[config.mk]
export PLATFORM = asap7
export DESIGN_NAME = text_word_counter
export DESIGN_NICKNAME = d
export VERILOG_FILES = /design/src/rtl/text_word_counter.sv
export SDC_FILE = /design/constraint.sdc
export NUM_CORES = 1
export LEC_CHECK = 0
export BUFFER_PORTS_ARGS = -buffer_cell BUFx2_ASAP7_75t_R
export CAP_MARGIN = 20
export CORE_MARGIN = 1
export CORE_UTILIZATION = 35
export CORNER = BC
export CTS_BUF_LIST = BUFx8_ASAP7_75t_R
export DETAILED_ROUTE_END_ITERATION = 10
export HOLD_SLACK_MARGIN = 10.0
export SYNTH_ARGS = -nofsm -noshare
export SYNTH_HDL_FRONTEND = slang
export SYNTH_SLANG_ARGS = --single-unit
[constraint.sdc]
# times in ps, capacitances in fF
create_clock -name clk -period 405 [get_ports clk]
set_input_delay 20.25 -clock clk [delete_from_list [all_inputs] [get_ports clk]]
set_output_delay 20.25 -clock clk [all_outputs]
set_load 1 [all_outputs]
[src/rtl/text_word_counter.sv]
// -----------------------------------------------------------------------------
// text_word_counter
//
// Streaming keyword counter for SD-card text dumps. One byte per clock is
// taken from the SD/SRAM read path. The block hunts for START_TAG, then counts
// whole-word hits of up to NUM_WORDS programmable words until END_TAG is seen.
// A word is a run of bytes with a delimiter (space, LF, CR, TAB) on both sides.
// The first character of a word compares case-insensitively.
//
// Build option:
//   CASE_FOLD_EN  when defined, every compared character is folded A-Z -> a-z.
//                 The tags are always matched exactly.
//
// Ports:
//   clk              system clock
//   reset_n          synchronous, active-low reset
//   i_clear          synchronous restart that keeps the word configuration;
//                    takes priority over a byte in the same cycle
//   i_byte_valid     i_byte_data holds a byte; it is always consumed
//   i_byte_data      stream byte
//   i_cfg_we         word-slot write strobe (only acted on in HUNT or DONE)
//   i_cfg_idx        slot index; values >= NUM_WORDS are ignored
//   i_cfg_word       word bytes; the first char sits in the top byte of the used length
//   i_cfg_len        word length; 0 disables the slot, > MAX_LEN is clamped
//   o_state          0 = HUNT, 1 = COUNT, 2 = DONE
//   o_tag_found      start tag seen
//   o_end_found      end tag seen
//   o_done           one-cycle pulse on COUNT -> DONE
//   o_counts         slot i count at [i*CNT_W +: CNT_W], saturating
//   o_bytes_scanned  bytes accepted in HUNT and COUNT, saturating
// -----------------------------------------------------------------------------
module text_word_counter #(
   parameter int          NUM_WORDS = 4,
   parameter int          MAX_LEN   = 8,
   parameter int          CNT_W     = 8,
   parameter logic [63:0] START_TAG = "DLAB_TAG",
   parameter logic [63:0] END_TAG   = "DLAB_END"
) (
   input  logic                       clk,
   input  logic                       reset_n,
   input  logic                       i_clear,
   input  logic                       i_byte_valid,
   input  logic [7:0]                 i_byte_data,
   input  logic                       i_cfg_we,
   input  logic [2:0]                 i_cfg_idx,
   input  logic [8*MAX_LEN-1:0]       i_cfg_word,
   input  logic [3:0]                 i_cfg_len,
   output logic [1:0]                 o_state,
   output logic                       o_tag_found,
   output logic                       o_end_found,
   output logic                       o_done,
   output logic [NUM_WORDS*CNT_W-1:0] o_counts,
   output logic [31:0]                o_bytes_scanned
);

   // The match window is MAX_LEN word bytes plus a delimiter on each side.
   localparam int WIN    = MAX_LEN + 2;
   localparam int WORD_W = 8 * MAX_LEN;

`ifdef CASE_FOLD_EN
   localparam bit FOLD_ALL = 1'b1;
`else
   localparam bit FOLD_ALL = 1'b0;
`endif

   typedef enum logic [1:0] {
      ST_HUNT  = 2'd0,
      ST_COUNT = 2'd1,
      ST_DONE  = 2'd2
   } state_t;

   // ---------------------------------------------------------------------------
   // Registers
   // ---------------------------------------------------------------------------
   state_t            r_state;
   logic              r_tag_found;
   logic              r_end_found;
   logic              r_done;
   // Only the 7 previous bytes are stored; the incoming byte completes the tag.
   logic [55:0]       r_tag;
   // Previous MAX_LEN+1 bytes; the incoming byte is window position 0.
   logic [7:0]        r_win [WIN-1];
   logic [CNT_W-1:0]  r_cnt [NUM_WORDS];
   logic [31:0]       r_bytes;
   logic [WORD_W-1:0] r_word [NUM_WORDS];
   logic [3:0]        r_len [NUM_WORDS];

   // ---------------------------------------------------------------------------
   // Combinational next values
   // ---------------------------------------------------------------------------
   logic [63:0]          w_tag_next;
   logic [7:0]           w_win_next [WIN];
   logic [NUM_WORDS-1:0] w_match;
   logic [3:0]           w_cfg_len;
   logic                 w_cfg_wr;

   function automatic logic is_delim(input logic [7:0] c);
      return (c == 8'h20) || (c == 8'h0A) || (c == 8'h0D) || (c == 8'h09);
   endfunction

   function automatic logic [7:0] fold(input logic [7:0] c);
      return ((c >= 8'h41) && (c <= 8'h5A)) ? (c | 8'h20) : c;
   endfunction

   function automatic logic char_eq(input logic [7:0] a, input logic [7:0] b,
                                    input logic first);
      return (first || FOLD_ALL) ? (fold(a) == fold(b)) : (a == b);
   endfunction

   // Window and tag as they look once the incoming byte is included, so a
   // word or tag closed by this byte is recognised in the same cycle.
   always_comb begin
      // NOTE: every output of a combinational block is given a value on every
      // path (here unconditionally) so no latch can be inferred.
      w_tag_next    = {r_tag, i_byte_data};
      w_win_next[0] = i_byte_data;
      for (int k = 1; k < WIN; k++) begin
         w_win_next[k] = r_win[k-1];
      end
   end

   // Slot i of length L hits when w[0] and w[L+1] are delimiters and
   // w[L:1] spells the word, w[L] being its first character.
   always_comb begin
      logic       ok;
      logic [7:0] lead;
      w_match = '0;
      for (int i = 0; i < NUM_WORDS; i++) begin
         lead = 8'h00;
         for (int k = 2; k < WIN; k++) begin
            if (k == int'(r_len[i]) + 1) lead = w_win_next[k];
         end
         ok = (r_len[i] != 4'd0) && is_delim(w_win_next[0]) && is_delim(lead);
         for (int j = 0; j < MAX_LEN; j++) begin
            if (j < int'(r_len[i])) begin
               ok = ok && char_eq(w_win_next[j+1], r_word[i][8*j +: 8],
                                  j == int'(r_len[i]) - 1);
            end
         end
         w_match[i] = ok;
      end
   end

   assign w_cfg_len = (i_cfg_len > 4'(MAX_LEN)) ? 4'(MAX_LEN) : i_cfg_len;
   assign w_cfg_wr  = i_cfg_we && (r_state != ST_COUNT) &&
                      (int'(i_cfg_idx) < NUM_WORDS);

   // ---------------------------------------------------------------------------
   // Word configuration: survives i_clear, only reset_n restores the default.
   // ---------------------------------------------------------------------------
   always_ff @(posedge clk) begin
      if (!reset_n) begin
         // NOTE: the slot arrays are reset on purpose so slot 0 wakes up as
         // "the"; storage arrays are otherwise best left without reset.
         for (int i = 0; i < NUM_WORDS; i++) begin
            r_word[i] <= '0;
            r_len[i]  <= 4'd0;
         end
         r_word[0] <= WORD_W'(24'h746865);
         r_len[0]  <= 4'd3;
      end else if (w_cfg_wr) begin
         r_word[i_cfg_idx] <= i_cfg_word;
         r_len[i_cfg_idx]  <= w_cfg_len;
      end
   end

   // ---------------------------------------------------------------------------
   // Scanner FSM with its registered outputs
   // ---------------------------------------------------------------------------
   always_ff @(posedge clk) begin
      if (!reset_n || i_clear) begin
         // NOTE: sequential state uses non-blocking assignments so every
         // register samples pre-edge values regardless of statement order.
         r_state     <= ST_HUNT;
         r_tag_found <= 1'b0;
         r_end_found <= 1'b0;
         r_done      <= 1'b0;
         r_tag       <= '0;
         r_bytes     <= '0;
         for (int k = 0; k < WIN-1; k++) r_win[k] <= 8'h00;
         for (int i = 0; i < NUM_WORDS; i++) r_cnt[i] <= '0;
      end else begin
         r_done <= 1'b0;
         if (i_byte_valid && (r_state != ST_DONE)) begin
            if (r_bytes != '1) r_bytes <= r_bytes + 32'd1;
            case (r_state)
               ST_HUNT: begin
                  if (w_tag_next == START_TAG) begin
                     r_state     <= ST_COUNT;
                     r_tag_found <= 1'b1;
                     r_tag       <= '0;
                     for (int k = 0; k < WIN-1; k++) r_win[k] <= 8'h00;
                  end else begin
                     r_tag <= w_tag_next[55:0];
                  end
               end
               ST_COUNT: begin
                  // The end tag ends in a letter, so the closing byte never
                  // completes a word and counting can simply stop here.
                  if (w_tag_next == END_TAG) begin
                     r_state     <= ST_DONE;
                     r_end_found <= 1'b1;
                     r_done      <= 1'b1;
                  end else begin
                     r_tag <= w_tag_next[55:0];
                     for (int k = 0; k < WIN-1; k++) r_win[k] <= w_win_next[k];
                     for (int i = 0; i < NUM_WORDS; i++) begin
                        if (w_match[i] && (r_cnt[i] != '1)) begin
                           r_cnt[i] <= r_cnt[i] + CNT_W'(1);
                        end
                     end
                  end
               end
               default: ;
            endcase
         end
      end
   end

   // ---------------------------------------------------------------------------
   // Outputs
   // ---------------------------------------------------------------------------
   assign o_state         = r_state;
   assign o_tag_found     = r_tag_found;
   assign o_end_found     = r_end_found;
   assign o_done          = r_done;
   assign o_bytes_scanned = r_bytes;

   for (genvar g = 0; g < NUM_WORDS; g++) begin : g_counts
      assign o_counts[g*CNT_W +: CNT_W] = r_cnt[g];
   end

endmodule

[asap7_excerpts/config.mk]
# Some lines of asap7/config.mk
# The design's config.mk overrides what is set with ?=.
export DONT_USE_CELLS          = *x1p*_ASAP7* *xp*_ASAP7*
export DONT_USE_CELLS          += SDF* ICG*
export PLACE_DENSITY ?= 0.60
export MIN_ROUTING_LAYER       ?= M2
export MIN_CLK_ROUTING_LAYER   ?= M4
export MAX_ROUTING_LAYER       ?= M7
[asap7_excerpts/tech.lef]
# Some lines of asap7/lef/asap7_tech_1x_201209.lef
LAYER M2
  TYPE ROUTING ;
  DIRECTION HORIZONTAL ;
  WIDTH 0.018 ;
  PITCH 0.045 0.036 ;
END M2
LAYER M3
  TYPE ROUTING ;
  DIRECTION VERTICAL ;
  PITCH 0.036 ;
  WIDTH 0.018 ;
END M3
LAYER M4
  TYPE ROUTING ;
  DIRECTION HORIZONTAL ;
  PITCH 0.048 ;
  WIDTH 0.024 ;
END M4
LAYER M5
  TYPE ROUTING ;
  DIRECTION VERTICAL ;
  PITCH 0.048 ;
  WIDTH 0.024 ;
END M5
LAYER M6
  TYPE ROUTING ;
  DIRECTION HORIZONTAL ;
  PITCH 0.064 ;
  WIDTH 0.032 ;
END M6
LAYER M7
  TYPE ROUTING ;
  DIRECTION VERTICAL ;
  PITCH 0.064 ;
  WIDTH 0.032 ;
  TYPE ROUTING ;
  DIRECTION VERTICAL ;
END M7
# Some lines of asap7/lef/asap7sc7p5t_28_R_1x_220121a.lef
SITE asap7sc7p5t
  CLASS CORE ;
  SIZE 0.054 BY 0.270 ;
END asap7sc7p5t
[asap7_excerpts/setRC.tcl]
# Some lines of asap7/setRC.tcl
# kohm/um and fF/um, for estimates until the routed wires are extracted.
set_layer_rc -layer M2 -resistance 4.62311E-02 -capacitance 1.84542E-01
set_layer_rc -layer M3 -resistance 3.63251E-02 -capacitance 1.53955E-01
set_layer_rc -layer M4 -resistance 2.03083E-02 -capacitance 1.89434E-01
set_layer_rc -layer M5 -resistance 1.93005E-02 -capacitance 1.71593E-01
set_layer_rc -layer M6 -resistance 1.18619E-02 -capacitance 1.76146E-01
set_layer_rc -layer M7 -resistance 1.25311E-02 -capacitance 1.47030E-01
set_wire_rc -signal -resistance 3.23151E-02 -capacitance 1.73323E-01
set_wire_rc -clock -resistance 5.13971E-02 -capacitance 1.44549E-01
[asap7_excerpts/cells.lib]
/* Parts of the Liberty data used for synthesis and timing (excerpt, values as in the source). It
   holds, for a selection of cell families, the type with the most total area after synthesis of run
   1. Some cells of the worst setup path after synthesis of run 1 are included. Some of that path's
   arcs have their delay table, with only the index points near the path's slews and loads. Where
   several tables fit an arc's edges, the slowest sets its delay; tables that set no delay on this
   path are left out. Units and nominal conditions, the same in each file, are given once. Other
   cells, attributes and tables are omitted. */
/* asap7/lib/NLDM/asap7sc7p5t_INVBUF_RVT_FF_nldm_220122.lib.gz */
library (asap7sc7p5t_INVBUF_RVT_FF_nldm_211120) {
  delay_model : table_lookup;
  capacitive_load_unit (1,ff);
  leakage_power_unit : "1pW";
  time_unit : "1ps";
  voltage_unit : "1V";
  nom_temperature : 0;
  nom_voltage : 0.77;
  operating_conditions (PVT_0P77V_0C) {
    process : 1;
    temperature : 0;
    voltage : 0.77;
  }
  lu_table_template (delay_template_7x7_x1) {
    variable_1 : input_net_transition;
    variable_2 : total_output_net_capacitance;
  }
  cell (BUFx6f_ASAP7_75t_R) {
    area : 0.1458;
    pin (Y) {
      direction : output;
      function : "A";
      timing () {
        related_pin : "A";
        timing_sense : positive_unate;
        timing_type : combinational;
        cell_rise (delay_template_7x7_x1) {
          index_1 ("10, 20, 40");
          index_2 ("2.88, 5.76, 11.52, 23.04");
          values ( \
            "12.7552, 14.4453, 17.3573, 22.7503", \
            "15.2904, 17.0001, 19.9247, 25.3504", \
            "18.7636, 20.5212, 23.5191, 28.9429" \
          );
        }
      }
    }
    pin (A) {
      direction : input;
      capacitance : 1.33316;
    }
  }
  cell (INVx2_ASAP7_75t_R) {
    area : 0.05832;
    pin (Y) {
      direction : output;
      function : "!A";
      timing () {
        related_pin : "A";
        timing_sense : negative_unate;
        timing_type : combinational;
        cell_rise (delay_template_7x7_x1) {
          index_1 ("40, 80, 160");
          index_2 ("5.76, 11.52");
          values ( \
            "21.1601, 30.3434", \
            "28.4331, 40.8575", \
            "38.5863, 55.3843" \
          );
        }
      }
    }
    pin (A) {
      direction : input;
      capacitance : 1.32045;
    }
  }
}
/* asap7/lib/NLDM/asap7sc7p5t_OA_RVT_FF_nldm_211120.lib.gz */
library (asap7sc7p5t_OA_RVT_FF_nldm_211120) {
  lu_table_template (delay_template_7x7_x1) {
    variable_1 : input_net_transition;
    variable_2 : total_output_net_capacitance;
  }
  cell (OAI22x1_ASAP7_75t_R) {
    area : 0.1458;
    pin (Y) {
      direction : output;
      function : "(!A1 * !A2) + (!B1 * !B2)";
      timing () {
        related_pin : "A2";
        timing_sense : negative_unate;
        timing_type : combinational;
        when : "(!A1 * B1 * !B2)";
        cell_rise (delay_template_7x7_x1) {
          index_1 ("5, 10");
          index_2 ("0.72, 1.44, 2.88");
          values ( \
            "7.37421, 9.38994, 13.2376", \
            "8.87031, 10.8412, 14.685" \
          );
        }
      }
    }
    pin (A1) {
      direction : input;
      capacitance : 1.19764;
    }
    pin (A2) {
      direction : input;
      capacitance : 1.33519;
    }
    pin (B1) {
      direction : input;
      capacitance : 1.10439;
    }
    pin (B2) {
      direction : input;
      capacitance : 1.24926;
    }
  }
}
/* asap7/lib/NLDM/asap7sc7p5t_SIMPLE_RVT_FF_nldm_211120.lib.gz */
library (asap7sc7p5t_SIMPLE_RVT_FF_nldm_250407) {
  lu_table_template (delay_template_7x7) {
    variable_1 : input_net_transition;
    variable_2 : total_output_net_capacitance;
  }
  cell (AND3x1_ASAP7_75t_R) {
    area : 0.08748;
    cell_leakage_power : 64.4823;
    leakage_power () {
      value : 64.4823;
    }
    pin (Y) {
      direction : output;
      function : "(A * B * C)";
    }
    pin (A) {
      direction : input;
      capacitance : 0.653322;
    }
    pin (B) {
      direction : input;
      capacitance : 0.612447;
    }
    pin (C) {
      direction : input;
      capacitance : 0.645417;
    }
  }
  cell (AND3x2_ASAP7_75t_R) {
    area : 0.10206;
    pin (Y) {
      direction : output;
      function : "(A * B * C)";
      timing () {
        related_pin : "C";
        timing_sense : positive_unate;
        timing_type : combinational;
        cell_rise (delay_template_7x7) {
          index_1 ("5, 10, 20");
          index_2 ("2.88, 5.76");
          values ( \
            "23.7911, 28.6501", \
            "24.4839, 29.3456", \
            "25.763, 30.6164" \
          );
        }
      }
    }
    pin (A) {
      direction : input;
      capacitance : 0.654126;
    }
    pin (B) {
      direction : input;
      capacitance : 0.612335;
    }
    pin (C) {
      direction : input;
      capacitance : 0.645518;
    }
  }
  cell (XNOR2x2_ASAP7_75t_R) {
    area : 0.16038;
    cell_leakage_power : 154.365;
    leakage_power () {
      value : 154.365;
    }
    pin (Y) {
      direction : output;
      function : "(A * B) + (!A * !B)";
      timing () {
        related_pin : "A";
        timing_sense : negative_unate;
        timing_type : combinational;
        when : "!B";
        cell_fall (delay_template_7x7) {
          index_1 ("10, 20");
          index_2 ("1.44, 2.88");
          values ( \
            "25.8455, 28.4222", \
            "28.2334, 30.7988" \
          );
        }
      }
    }
    pin (A) {
      direction : input;
      capacitance : 1.08224;
    }
    pin (B) {
      direction : input;
      capacitance : 1.01434;
    }
  }
}
/* asap7/lib/NLDM/asap7sc7p5t_SEQ_RVT_FF_nldm_220123.lib */
library (asap7sc7p5t_SEQ_RVT_FF_nldm_220123) {
  lu_table_template (delay_template_7x7) {
    variable_1 : input_net_transition;
    variable_2 : total_output_net_capacitance;
  }
  cell (DFFHQNx1_ASAP7_75t_R) {
    area : 0.2916;
    leakage_power () {
      value : 150.698;
    }
    pin (QN) {
      direction : output;
      function : "IQN";
      timing () {
        related_pin : "CLK";
        timing_sense : non_unate;
        timing_type : rising_edge;
        cell_fall (delay_template_7x7) {
          index_1 ("5, 10, 20");
          index_2 ("5.76, 11.52, 23.04");
          values ( \
            "50.4255, 65.2031, 92.4605", \
            "51.954, 66.7169, 93.9906", \
            "54.6668, 69.46, 96.7046" \
          );
        }
      }
    }
    pin (CLK) {
      direction : input;
      capacitance : 0.52201;
    }
    pin (D) {
      direction : input;
      capacitance : 0.62135;
    }
    ff (IQN,IQNN) {
      clocked_on : "CLK";
      next_state : "!D";
    }
  }
}
Word-level counts from Yosys, hierarchy flattened
Memory sizes are Yosys's and may differ from the RTL's.
Cells that the tools add are included.
- multiplexer cells: 214
- add/sub/neg operators: 13
- bitwise operators: 26
- equal/unequal tests: 157
- order comparisons: 114
- reductions and logical operators: 122
- operators by type and width (cell ; number):
    $eq A4 B32 Y1 const A ; 16
    $eq A8 B8 Y1 ; 64
    $mux W8 ; 54
    $ge A8 B7 Y1 const B ; 40
    $le A8 B7 Y1 const B ; 40
    $eq A3 B32 Y1 const A ; 8
    $mux W6 ; 40
    $eq A5 B32 Y1 const A ; 4
    $eq A64 B63 Y1 const B ; 2
    $logic_not A32 Y1 ; 4
    $mux W64 ; 2
    $eq A8 B4 Y1 const B ; 15
    $mux W56 ; 2
    $pmux W56 S2 ; 1
    $mux W1 ; 107
    $eq A4 B5 Y1 const A ; 20
    $logic_and A1 B1 Y1 ; 87
    $lt A3 B4 Y1 const A ; 16
    $reduce_or A64 Y1 ; 1
    $eq A3 B5 Y1 const A ; 8
    $eq A8 B6 Y1 const B ; 5
    $add A32 B1 Y32 const B ; 1
    $add A8 B1 Y8 const B ; 4
    $lt A1 B4 Y1 const A ; 8
    26 further kinds ; 97
- RAM bits: 376
- bits in registers: 93
- word-level logic and storage cells: 656
- memories: 4
- memory list (name ; depth ; bits a word ; rd ports ; clocked after Yosys merged registers in ; wr ports ; line ; source):
    r_word ; 4 ; 64 ; 4 ; 0 ; 4 ; 85 ; logic [WORD_W-1:0] r_word [NUM_WORDS];
    r_win ; 9 ; 8 ; 9 ; 0 ; 9 ; 82 ; logic [7:0] r_win [WIN-1];
    r_cnt ; 4 ; 8 ; 4 ; 0 ; 4 ; 83 ; logic [CNT_W-1:0] r_cnt [NUM_WORDS];
    r_len ; 4 ; 4 ; 4 ; 0 ; 4 ; 86 ; logic [3:0] r_len [NUM_WORDS];

Logic depth before layout (Yosys ltp)
Gate-level depths: netlist of run 1.
An unclocked memory read counts as a cell.
- word-level depth: 40
- mapped depth: 12
- depth with buffers taken out: 9

Worst setup path before layout of run 1
No wires, ideal clock.
- kind: register to register
- from: memory r_len[2][2]
- to: memory r_cnt[2][1]
- data required time: 389.9 ps
- stages on the path, launching flop included: 12
- period minus slack after synthesis: 301.6 ps
- path slack: 103.4 ps
- path buffers: 2
- setup time: 15.1 ps
- arrival time: 286.4 ps
- path through: DFFHQNx1 > INVx2 > OR3x1 > BUFx6f > OA222x2 > AND3x2 > XNOR2x2 > OAI22x1 > AND5x2 > BUFx6f > AND5x2 > AO211x2
- RTL lines (what ; line):
    start: declaration ; 86
    end: declaration ; 83

Cells and area after synthesis of run 1, for the excerpt's cell types
- cells by type (cell type ; number ; area (um^2)):
    DFFHQNx1 ; 469 ; 136.760
    XNOR2x2 ; 229 ; 36.727
    AND3x1 ; 312 ; 27.294
    OAI22x1 ; 82 ; 11.956
    BUFx6f ; 12 ; 1.750
    INVx2 ; 10 ; 0.583
    AND3x2 ; 2 ; 0.204
    other types (45) ; 2091 ; 191.756
    total ; 3207 ; 407.030

Cell delays on the worst setup path before layout of run 1
No wires, ideal clock.
- kind: register to register
- clock arrival at the launching flip-flop: 0.0 ps
- arcs (cell type ; arc ; transitions ; input slew (ps) ; fanout ; load capacitance (fF) ; arc delay (ps) ; arrival at the output (ps)):
    DFFHQNx1 ; CLK -> QN ; rise -> fall ; 0.0 ; 7 ; 6.20 ; 50.0 ; 50.0
    INVx2 ; A -> Y ; fall -> rise ; 40.2 ; 9 ; 5.90 ; 21.4 ; 71.5
    OR3x1 ; B -> Y ; rise -> rise ; 26.6 ; 1 ; 1.33 ; 16.8 ; 88.3
    BUFx6f ; A -> Y ; rise -> rise ; 10.9 ; 9 ; 6.61 ; 15.1 ; 103.4
    OA222x2 ; A2 -> Y ; rise -> rise ; 10.0 ; 1 ; 0.65 ; 24.3 ; 127.7
    AND3x2 ; C -> Y ; rise -> rise ; 8.9 ; 3 ; 3.26 ; 25.0 ; 152.7
    XNOR2x2 ; A -> Y ; rise -> fall ; 15.8 ; 1 ; 1.33 ; 27.0 ; 179.7
    OAI22x1 ; A2 -> Y ; fall -> rise ; 8.3 ; 2 ; 1.56 ; 10.7 ; 190.4
    AND5x2 ; D -> Y ; rise -> rise ; 18.9 ; 3 ; 2.45 ; 32.9 ; 223.3
    BUFx6f ; A -> Y ; rise -> rise ; 15.2 ; 10 ; 9.20 ; 17.5 ; 240.8
    AND5x2 ; E -> Y ; rise -> rise ; 12.7 ; 1 ; 0.94 ; 29.5 ; 270.3
    AO211x2 ; C -> Y ; rise -> rise ; 10.9 ; 1 ; 0.62 ; 16.2 ; 286.4
- arrival time: 286.4 ps
- data required time: 389.9 ps
- path slack: 103.4 ps

==> impl_results.md, run 1 <==
- Outcome: finished, final reports clean
- Syn Inst Count: approximately 3.2k
- Pint: 0.00283 W
- Synth Warn #: 1
- Die area: 0.00130 mm^2
- First-pass detailed-route iteration total: 4
- Reg2reg start: r_tag[33]
- First-pass GRT wire length: between 15000 and 20000 um
- Placed instance area: 417 um^2
- Share of power burned in registers: 0.487
- Vias in the first global route: 29.0k
- Sequential share of the synthesized area: 0.336
- Num CTS Buffers: 56
- N_diodes: 0
- Via-to-Cell Ratio: 8.03
- DRC: 0
- Vias: 32.7k
- Core Area: approximately 0.0012 mm^2
- Cell Chain, Critical Path: AND4x1, AND4x1, AND5x1, AND4x1, NAND2x1, AND2x2, OR3x2, BUFx6f, OAI22x1
- Clock Tree Buf Depth: 3
- Area share of fa/ha/maj cells after synthesis: 0
- Simple-Gate Fraction of Synth Area: 0.251
- Final hold violations: 0
- CP Class: flip-flop to flip-flop
- Worst Setup Start Kind: flip-flop
- Clock skew: about 5.4 ps
- VDD IR-drop max: 3.33 mV
- CTS Root Cell: BUFx8
- Synth Register Bits: about 470
- Tot GR Track Use: 0.105
- Initial DRC Count: 924
- Post-Layout Inst Area: 464 um^2
- Crit-path max cell delay: 57 ps
- Grt total ovfl: 0
- Slew @ Worst Pin: 286 ps
- Clock power frac: 0.394
- Sw Ratio: 0.249
- Slew headroom: 0.107
- Syn avg cell area: 0.127 um^2
- Ys async rst share: 0
- Crit path max-delay family: simple AND/OR/NAND/NOR gates
- Crit path max fanout: 22
- Setup total negative slack: 0 ps
- PostCTS Resize Cnt: 0
- CTS H-tree depth: 2
- Synth area leaders: DFFHQNx1 (34%), XNOR2x2 (9.0%), AND3x1 (6.7%)
- Post-Syn Area: 407 um^2
- WHS Path Cells: 6
- Critical Path End Type: flip-flop
- Critical path's most frequent cell: AND4x1
- Die Y: roughly 36 um
- Final setup fails: 0
- P_sw: 0.000938 W
- Floorplan row count: 126
- Compound-Gate Fraction of Synth Area: 0.213
- Hold Crit Class: primary input to flip-flop
- Distinct cells, synth: 52
- Instance count on the critical path: 9
- Final Core Density: 0.400
- MaxCap Viol Count: 0
- TritonCTS clock tree: done
- Largest family of logic cells by synthesized area: simple AND/OR/NAND/NOR gates
- Post-synth top area share: 0.336
- Largest area contributor in the netlist: DFFHQNx1
- Post-CTS setup buffer count: 0
- Remaining antenna violation count: 0
- Hold wc startpoint: i_cfg_word[1]
- Post-DP HPWL: about 8300 um
- Buffers added on ports: between 150 and 200
- Crit path max-delay cell type: OR3x2
- Worst setup path startpoint: r_tag[33]
- Layout Area Growth over Synthesis: 13.9%
- Xor/xnor cell area share of the yosys netlist: 0.111
- Minimum clock period: 346 ps
- Final GP Congestion: 0.669
- Share of cells above drive strength 1: 0.392
- Worst-path clk slew: roughly 13 ps
- Die Width: between 30 and 40 um
- FF-to-FF path depth: 9
- Tcrit/Tclk final: 0.855
- RSZ-0062 raised after global routing: false
- Slew Viols, Final: 0
- Required @ worst endpoint: 460 ps
- Pwr/cell area: 8130 mW/mm^2
- Syn nets: around 3.3k
- Worst-Skew Late Latency: 71 ps
- Largest net degree at the start of global routing: roughly 130
- DR WL/cell: 2.89 um
- Predominant post-synthesis flop cell: DFFHQNx1
- Total design power: 0.00377 W
- Comb pwr share: 0.120
- Max Clock Freq: 2890 MHz
- Total Wirelength: 11800 um
- CTS Sinks: ~470
- Starting density of the core: 0.351
- Crit path DAT: 402 ps
- Nets: 3794
- Pleak: roughly 320 nW
- CP bufs+invs: 1
- Number of top-level pins: 153
==> final timing paths <==
path | end | slack, ps
worst max-delay path | r_win[0][39] | 59
worst min-delay path | r_word[1][1] | 17
worst max register to register | r_win[0][39] | 59
worst min register to register | r_win[0][71] | 37
==> kinds of logic (layout without fill, tap and decap cells) <==
group,after synthesis,in the layout
AO/OA/AOI/OAI,756,756
XOR/XNOR,281,281
buffers and inverters,624,1172
flip-flops,469,469
AND/OR/NAND/NOR,1077,1077
==> worst reg2reg max path, stage delays in order (launching register included) <==
cell and delay (ps):
DFFHQNx1 44, AND4x1 30, AND4x1 24, AND5x1 30, AND4x1 30, NAND2x1 16, AND2x2 25, OR3x2 57
BUFx6f 49, OAI22x1 26
==> state kept, by name, indices dropped and copies added (netlist names) <==
name and cells:
r_word 256, o_done 1, o_end_found 1, r_win 72, o_state 2, r_tag 56
o_bytes_scanned 32, o_tag_found 1, r_len 16, r_cnt 32
==> cell usage after synthesis (all sizes together), types with 8 or more instances <==
cell type	count
DFFHQN	469
INV	381
AND3	314
AO21	295
BUF	243
XNOR2	230
NAND2	153
OR3	153
OA211	134
AND4	115
OAI22	82
AND5	78
NOR2	78
AND2	65
OA21	65
OR4	54
XOR2	51
OAI21	46
OR2	44
OA22	37
AOI211	16
AOI21	15
OA222	15
AO32	11
AO211	9
AO31	9
NAND3	9
NOR3	8
==> cell type report <==
class,instances,area [um^2]
fill,5862,696
multi-input combinational,2114,234
sequential,469,137
timing repair buffer,688,52.7
inverter,381,16.8
clock buffer,70,12.2
tap,316,9.21
clock inverter,33,1.78
==> power groups by stage <==
stage / registers [W] / logic [W] / clock network (W)
final: 0.00184 / 0.000451 / 0.00148
after global routing: 0.00184 / 0.000469 / 0.00155
after CTS: 0.00184 / 0.000449 / 0.00149
after detailed placement: 0.00189 / 0.000365 / 0
after global placement: 0.00189 / 0.000365 / 0
after floorplan: 0.00188 / 0.000292 / 0
==> per-layer routing <==
metal,up-vias,track usage,wire length [um]
M5,10,0.0233,387
M1,12300,-,-
M6,0,0,22
M3,2175,0.203,5390
M7,-,0,0
M2,18000,0.254,4660
M4,301,0.0321,1310
==> per-stage QoR <==
stage / hold slack [ps] / setup slack [ps] / cells
2_1_floorplan: 23.8 / 103 / 3207
3_3_place_gp: 36.5 / 66.9 / 3525
3_5_place_dp: 36.6 / 64.3 / 3525
4_1_cts: 10.0 / 67.8 / 4070
5_1_grt: 12.5 / 54.6 / 4071
6_report: 17.4 / 58.8 / 4071
==> repair_timing <==
item                       4_1_cts  5_1_grt
hold buffers                   442        0
hold endpoints to repair       323        0
setup endpoints to repair        0        0
==> cells in the final DEF (no fill, tap or decap), types with 82 or more instances in the layout <==
cell | netlist | layout
BUFx2 | 191 | 593
DFFHQNx1 | 469 | 469
INVx1 | 371 | 392
AND3x1 | 312 | 311
AO21x1 | 293 | 292
XNOR2x2 | 229 | 229
OR3x1 | 147 | 146
NAND2x1 | 149 | 145
OA211x2 | 134 | 134
AND4x1 | 114 | 113
OAI22x1 | 82 | 82
Power figures use the tool's default switching activity.
==> inputs of run 2 (changes only) <==
--- a/config.mk
+++ b/config.mk
@@ -9,7 +9,7 @@
 export CAP_MARGIN = 20
 export CORE_MARGIN = 1
-export CORE_UTILIZATION = 35
+export CORE_UTILIZATION = 25
 export CORNER = BC
-export CTS_BUF_LIST = BUFx8_ASAP7_75t_R
+export CTS_BUF_LIST = BUFx4_ASAP7_75t_R
 export DETAILED_ROUTE_END_ITERATION = 10
 export HOLD_SLACK_MARGIN = 10.0
==> constraint.sdc (replaced) <==
# times in ps, capacitances in fF
create_clock -name clk -period 405 [get_ports clk]
set_input_delay 20.25 -clock clk [delete_from_list [all_inputs] [get_ports clk]]
set_output_delay 20.25 -clock clk [all_outputs]
set_load 10 [all_outputs]
==> impl_results.md, run 2 (synthesis results as in run 1) <==
- Total Wirelength: roughly 12000 um
- Clock power frac: 0.394
- Minimum clock period: 357 ps
- Starting density of the core: 0.251
- Reg2reg start: r_len[2][3]
- Num CTS Buffers: 88
- Nets: 3949
- Hold Crit Class: primary input to flip-flop
- Most frequent cells in the layout: BUFx2 (723), DFFHQNx1 (469), INVx1 (371)
- Critical Path End Type: flip-flop
- RSZ-0062 raised after global routing: false
- First-pass GRT wire length: between 15000 and 20000 um
- WHS Path Cells: 7
- Seq. cell area: 137 um^2
- Share of power burned in registers: 0.481
- Slew Viols, Final: 0
- CTS H-tree depth: 3
- Worst Hold Endpoint: r_word[0][46]
- Setup ws final: 48.3 ps
- MaxCap Viol Count: 0
- Biggest regs: r_word: 256 flops, r_win: 72 flops, r_tag: 56 flops
- Pint: 0.00282 W
- Worst setup path startpoint: r_len[2][3]
- RR Endpoint: r_cnt[2][5]
- Filler cells: 7378
- Tot GR Track Use: 0.0803
- Pre-CTS setup slack: 54.3 ps
- Slew @ Worst Pin: 245 ps
- P_sw: 0.000991 W
- DR WL/cell: 2.89 um
- WL M2: 4640 um
- N_diodes: 0
- Via-to-Cell Ratio: 7.92
- M4 WL: 1350 um
- Clock skew: 7.43 ps
- Layout Area Growth over Synthesis: 16.7%
- Tcrit/Tclk final: 0.881
- Post-Layout Inst Area: ~470 um^2
- Core Area: 0.00162 mm^2
- Final hold violations: 0
- VDD IR-drop max: 2.87 mV
- Share of cells above drive strength 1: 0.425
- Top layer reached by signal wires: M6
- Worst Setup Start Kind: flip-flop
- Die Y: 42.3 um
- M3 routed wirelength: 5910 um
- Sw Ratio: 0.260
- Comb pwr share: 0.126
- Pleak: 325 nW
- Crit path DAT: 432 ps
- Placed instance area: 418 um^2
- Final setup fails: 0
- Die Width: 42.3 um
- Post-CTS setup buffer count: 0
- Placed Cells incl. Taps: around 3.6k
- Post-DP HPWL: 8700 um
- Crit path max fanout: 13
- DRC: 0
- CTS Sinks: 469
- Largest Register: r_word
- Floorplan row count: 149
- Crit path max-delay cell type: DFFHQNx1
- Setup total negative slack: 0 ps
- Die area: 0.00179 mm^2
- Clock Tree Buf Depth: 3
- Number of top-level pins: ~150
- Largest register FFs: 256
- Pwr/cell area: approximately 8000 mW/mm^2
- CP Class: flip-flop to flip-flop
- Worst-path clk slew: 13 ps
- Outcome: finished, final reports clean
- Most common cell after layout, fill and taps aside: BUFx2
- Vias: about 34k
- Hold wc startpoint: i_cfg_word[46]
- Remaining antenna violation count: 0
- Required @ worst endpoint: around 480 ps
- Vias in the first global route: 29.9k
- TritonCTS clock tree: done
- Fin cells: 4306
- FF-to-FF path depth: 9
- Initial DRC Count: 960
- CTS Root Cell: BUFx4
- Flop2flop setup slack: 48 ps
- Cell Chain, Critical Path: INVx2, OR4x2, OR5x1, OR2x2, AO31x2, AO221x1, NAND2x1, AND5x1, AO211x2
- Crit-path max cell delay: approximately 72 ps
- Largest net degree at the start of global routing: 126
- Area of the multi-input gates: 234 um^2
- Max Clock Freq: 2800 MHz
- Slew headroom: 0.233
- First-pass detailed-route iteration total: 7
- Worst-Skew Late Latency: between 80 and 90 ps
- Grt total ovfl: 0
- Final GP Congestion: about 0.65
- Buffers added on ports: approximately 150
## run 2: power groups by stage
stage	Combinational, W	Clock [W]	Sequential (W)
2_1_floorplan	0.000293	0	0.00188
4_1_cts	0.000472	0.00151	0.00183
3_5_place_dp	0.000363	0	0.00189
3_3_place_gp	0.000363	0	0.00189
6_report	0.000479	0.00150	0.00183
5_1_grt	0.000497	0.00159	0.00183
## run 2: how the worst max path moves through the flow
stage	endpoint	slack (ps)	depth (start not counted)
global placement	r_cnt[2][1]	59	9
detailed placement	r_cnt[2][1]	54	9
global route	r_cnt[2][1]	45	9
CTS	r_cnt[2][5]	56	9
floorplan	r_cnt[2][1]	103	11
finish	r_cnt[2][5]	48	9
## run 2: layout make-up
class                   instances  share of cell area
multi-input cells            2114               0.493
well taps                     373              0.0229
clock inverters                29             0.00381
flip-flops and latches        469               0.288
clock buffers                 129              0.0277
inverters                     381              0.0354
repair buffers                811               0.129
## run 2: critical path, delay by kind of cell, from the launching register on
family,cells,cell delay [ps]
AND/OR/NAND/NOR,5,188
flip-flops,1,72
AO/OA/AOI/OAI,3,57
buffers and inverters,1,22
## run 2: repair_timing
item                                   4_1_cts  5_1_grt
endpoints found under the hold margin      353       21
hold buffers                               553       19
gates resized for setup                      0        0
## run 2: per-stage QoR
| stage | hold WS (ps) | util | power [W] |
|---|---|---|---|
| floorplan | 23.8 | - | 0.00217 |
| global placement | 36.6 | 0.258 | 0.00225 |
| detailed placement | 36.5 | 0.258 | 0.00225 |
| CTS | 10.1 | 0.292 | 0.00381 |
| global route | 10.3 | 0.293 | 0.00391 |
| finish | 18.9 | 0.293 | 0.00381 |
## run 2: per-layer routing
metal,GRT usage,up-vias
M1,-,12600
M2,0.183,18500
M3,0.159,2487
M4,0.0258,444
M5,0.0244,14
M6,0,0
M7,0,-
==> inputs of run 3 (changes only) <==
- clock period: 405 -> 380 ps (I/O delays scaled with it)
==> impl_results.md, run 3 (synthesis results as in run 1) <==
- PostCTS Resize Cnt: 0
- Required @ worst endpoint: between 400 and 500 ps
- Floorplan row count: 149
- Vias in the first global route: 30.0k
- First-pass detailed-route iteration total: 4
- TritonCTS clock tree: done
- Most frequent cells in the layout: BUFx2 (733), DFFHQNx1 (469), INVx1 (371)
- Total Wirelength: about 13000 um
- Vias: 34.2k
- Num CTS Buffers: a little under 90
- Die Y: 42.3 um
- M4 WL: 1420 um
- Worst-path clk slew: 14 ps
- Layout Area Growth over Synthesis: 17.3%
- Initial DRC Count: 942
- Core Area: roughly 0.0016 mm^2
- CP Class: flip-flop to flip-flop
- Reg2reg start: r_len[2][2]
- Final hold violations: 0
- CTS Sinks: 469
- Slew headroom: 0.0345
- Buffers added on ports: roughly 150
- M3 routed wirelength: 5970 um
- Share of cells above drive strength 1: 0.429
- Slew @ Worst Pin: a little over 300 ps
- Critical Path End Type: flip-flop
- Crit path max fanout: 12
- Max Clock Freq: 2870 MHz
- Hold Crit Class: primary input to flip-flop
- Final setup fails: 0
- Number of top-level pins: 153
- Outcome: finished, final reports clean
- Nets: 3981
- Biggest regs: r_word: 256 flops, r_win: 72 flops, r_tag: 56 flops
- Most common cell after layout, fill and taps aside: BUFx2
- Largest Register: r_word
- CTS Root Cell: BUFx4
- Largest net degree at the start of global routing: around 120
- Die Width: 42.3 um
- Worst Hold Endpoint: r_word[0][29]
- WL M2: 4730 um
- Clock skew: 8.07 ps
- Cell Chain, Critical Path: INVx2, OR3x1, OA222x2, AND3x2, XNOR2x2, OAI22x1, AND5x2, AND5x1, AO211x2
- Setup ws final: 31.4 ps
- Flop2flop setup slack: 31 ps
- VDD IR-drop max: 2.37 mV
- DR WL/cell: 2.90 um
- Final Core Density: 0.295
- Minimum clock period: 349 ps
- Via-to-Cell Ratio: 7.89
- Die area: 0.00179 mm^2
- WHS Path Cells: 7
- Starting density of the core: 0.251
- Worst-Skew Late Latency: 87 ps
- Pleak: 329 nW
- Hold wc startpoint: i_cfg_word[29]
- Clock Tree Buf Depth: 3
- CTS H-tree depth: 3
- Crit-path max cell delay: 66 ps
- Tcrit/Tclk final: 0.917
- RR Endpoint: r_cnt[2][1]
- Grt total ovfl: 0
- Post-DP HPWL: 8790 um
- RSZ-0062 raised after global routing: false
- Remaining antenna violation count: 0
- Crit path DAT: 428 ps
- Slew Viols, Final: 0
- Post-CTS setup buffer count: 0
- Final hold slack: 19.1 ps
- N_diodes: 0
- Worst Setup Start Kind: flip-flop
- Pre-CTS setup slack: 37.6 ps
- MaxCap Viol Count: 0
- Final GP Congestion: 0.655
- Setup total negative slack: 0 ps
- Tot GR Track Use: 0.0809
- Pwr/cell area: 8420 mW/mm^2
- First-pass GRT wire length: 18000 um
- DRC: 0
- Hold buffer count at cts: 582
- Crit path max-delay cell type: DFFHQNx1
- Largest register FFs: 256
- FF-to-FF path depth: 9
==> run 3: changes by cell type in the layout (fill, tap and decap cells not counted), moves of 3 or more <==
cell and change:
BUFx6f +3, BUFx2 +10, BUFx4 -8, BUFx3 +20
INVx3 -3, INVx4 +4
==> run 3: layout make-up <==
| class | instances | area (um^2) |
|---|---|---|
| clock buffer | 121 | 12.3 |
| clock inverter | 30 | 2.20 |
| fill | 7328 | 1140 |
| inverter | 381 | 16.8 |
| multi-input combinational | 2114 | 234 |
| sequential | 469 | 137 |
| tap | 373 | 10.9 |
| timing repair buffer | 844 | 64.3 |
==> run 3: stage by stage <==
| step | power [W] | cell area (um^2) | instances |
|---|---|---|---|
| floorplan | 0.00232 | 407 | 3207 |
| global placement | 0.00240 | 420 | 3598 |
| detailed placement | 0.00240 | 420 | 3598 |
| CTS | 0.00403 | 477 | 4331 |
| global route | 0.00413 | 477 | 4332 |
| finish | 0.00402 | 477 | 4332 |
==> run 3: worst max-delay path by stage <==
stage	from	endpoint	slack, ps	cells after the start
2_1_floorplan	r_len[2][2]	r_cnt[2][1]	78	11
3_3_place_gp	r_len[2][2]	r_cnt[2][1]	41	9
3_5_place_dp	r_len[2][2]	r_cnt[2][1]	38	9
4_1_cts	r_len[2][2]	r_cnt[2][1]	41	9
5_1_grt	r_len[2][2]	r_cnt[2][1]	30	9
6_report	r_len[2][2]	r_cnt[2][1]	31	9
==> run 3: critical path: cells and delay by family (launching register included) <==
kind	cells	cell delay, ps
AOI/OAI and AO/OA	3	67
xor gates and xnor gates	1	28
buffers and inverters	1	28
DFF	1	66
and+or+nand+nor	4	145
==> run 3: report_power, final <==
| group | switching [W] | leakage [nW] | total (W) | internal (W) |
|---|---|---|---|---|
| clock | 0.000775 | 10.5 | 0.00155 | 0.000779 |
| sequential | 0.0000422 | 76.7 | 0.00195 | 0.00191 |
| combinational | 0.000241 | 241 | 0.000515 | 0.000273 |
| total | 0.00106 | 329 | 0.00402 | 0.00296 |
==> run 3: metal layers <==
layer | vias to the layer above | track usage | part of all wire
M1 | 12700 | - | -
M2 | 18700 | 0.188 | 0.38
M3 | 2377 | 0.161 | 0.48
M4 | 415 | 0.0251 | 0.11
M5 | 14 | 0.0204 | 0.034
M6 | 4 | 0 | 0.00024
M7 | - | 0.000613 | 0.00080
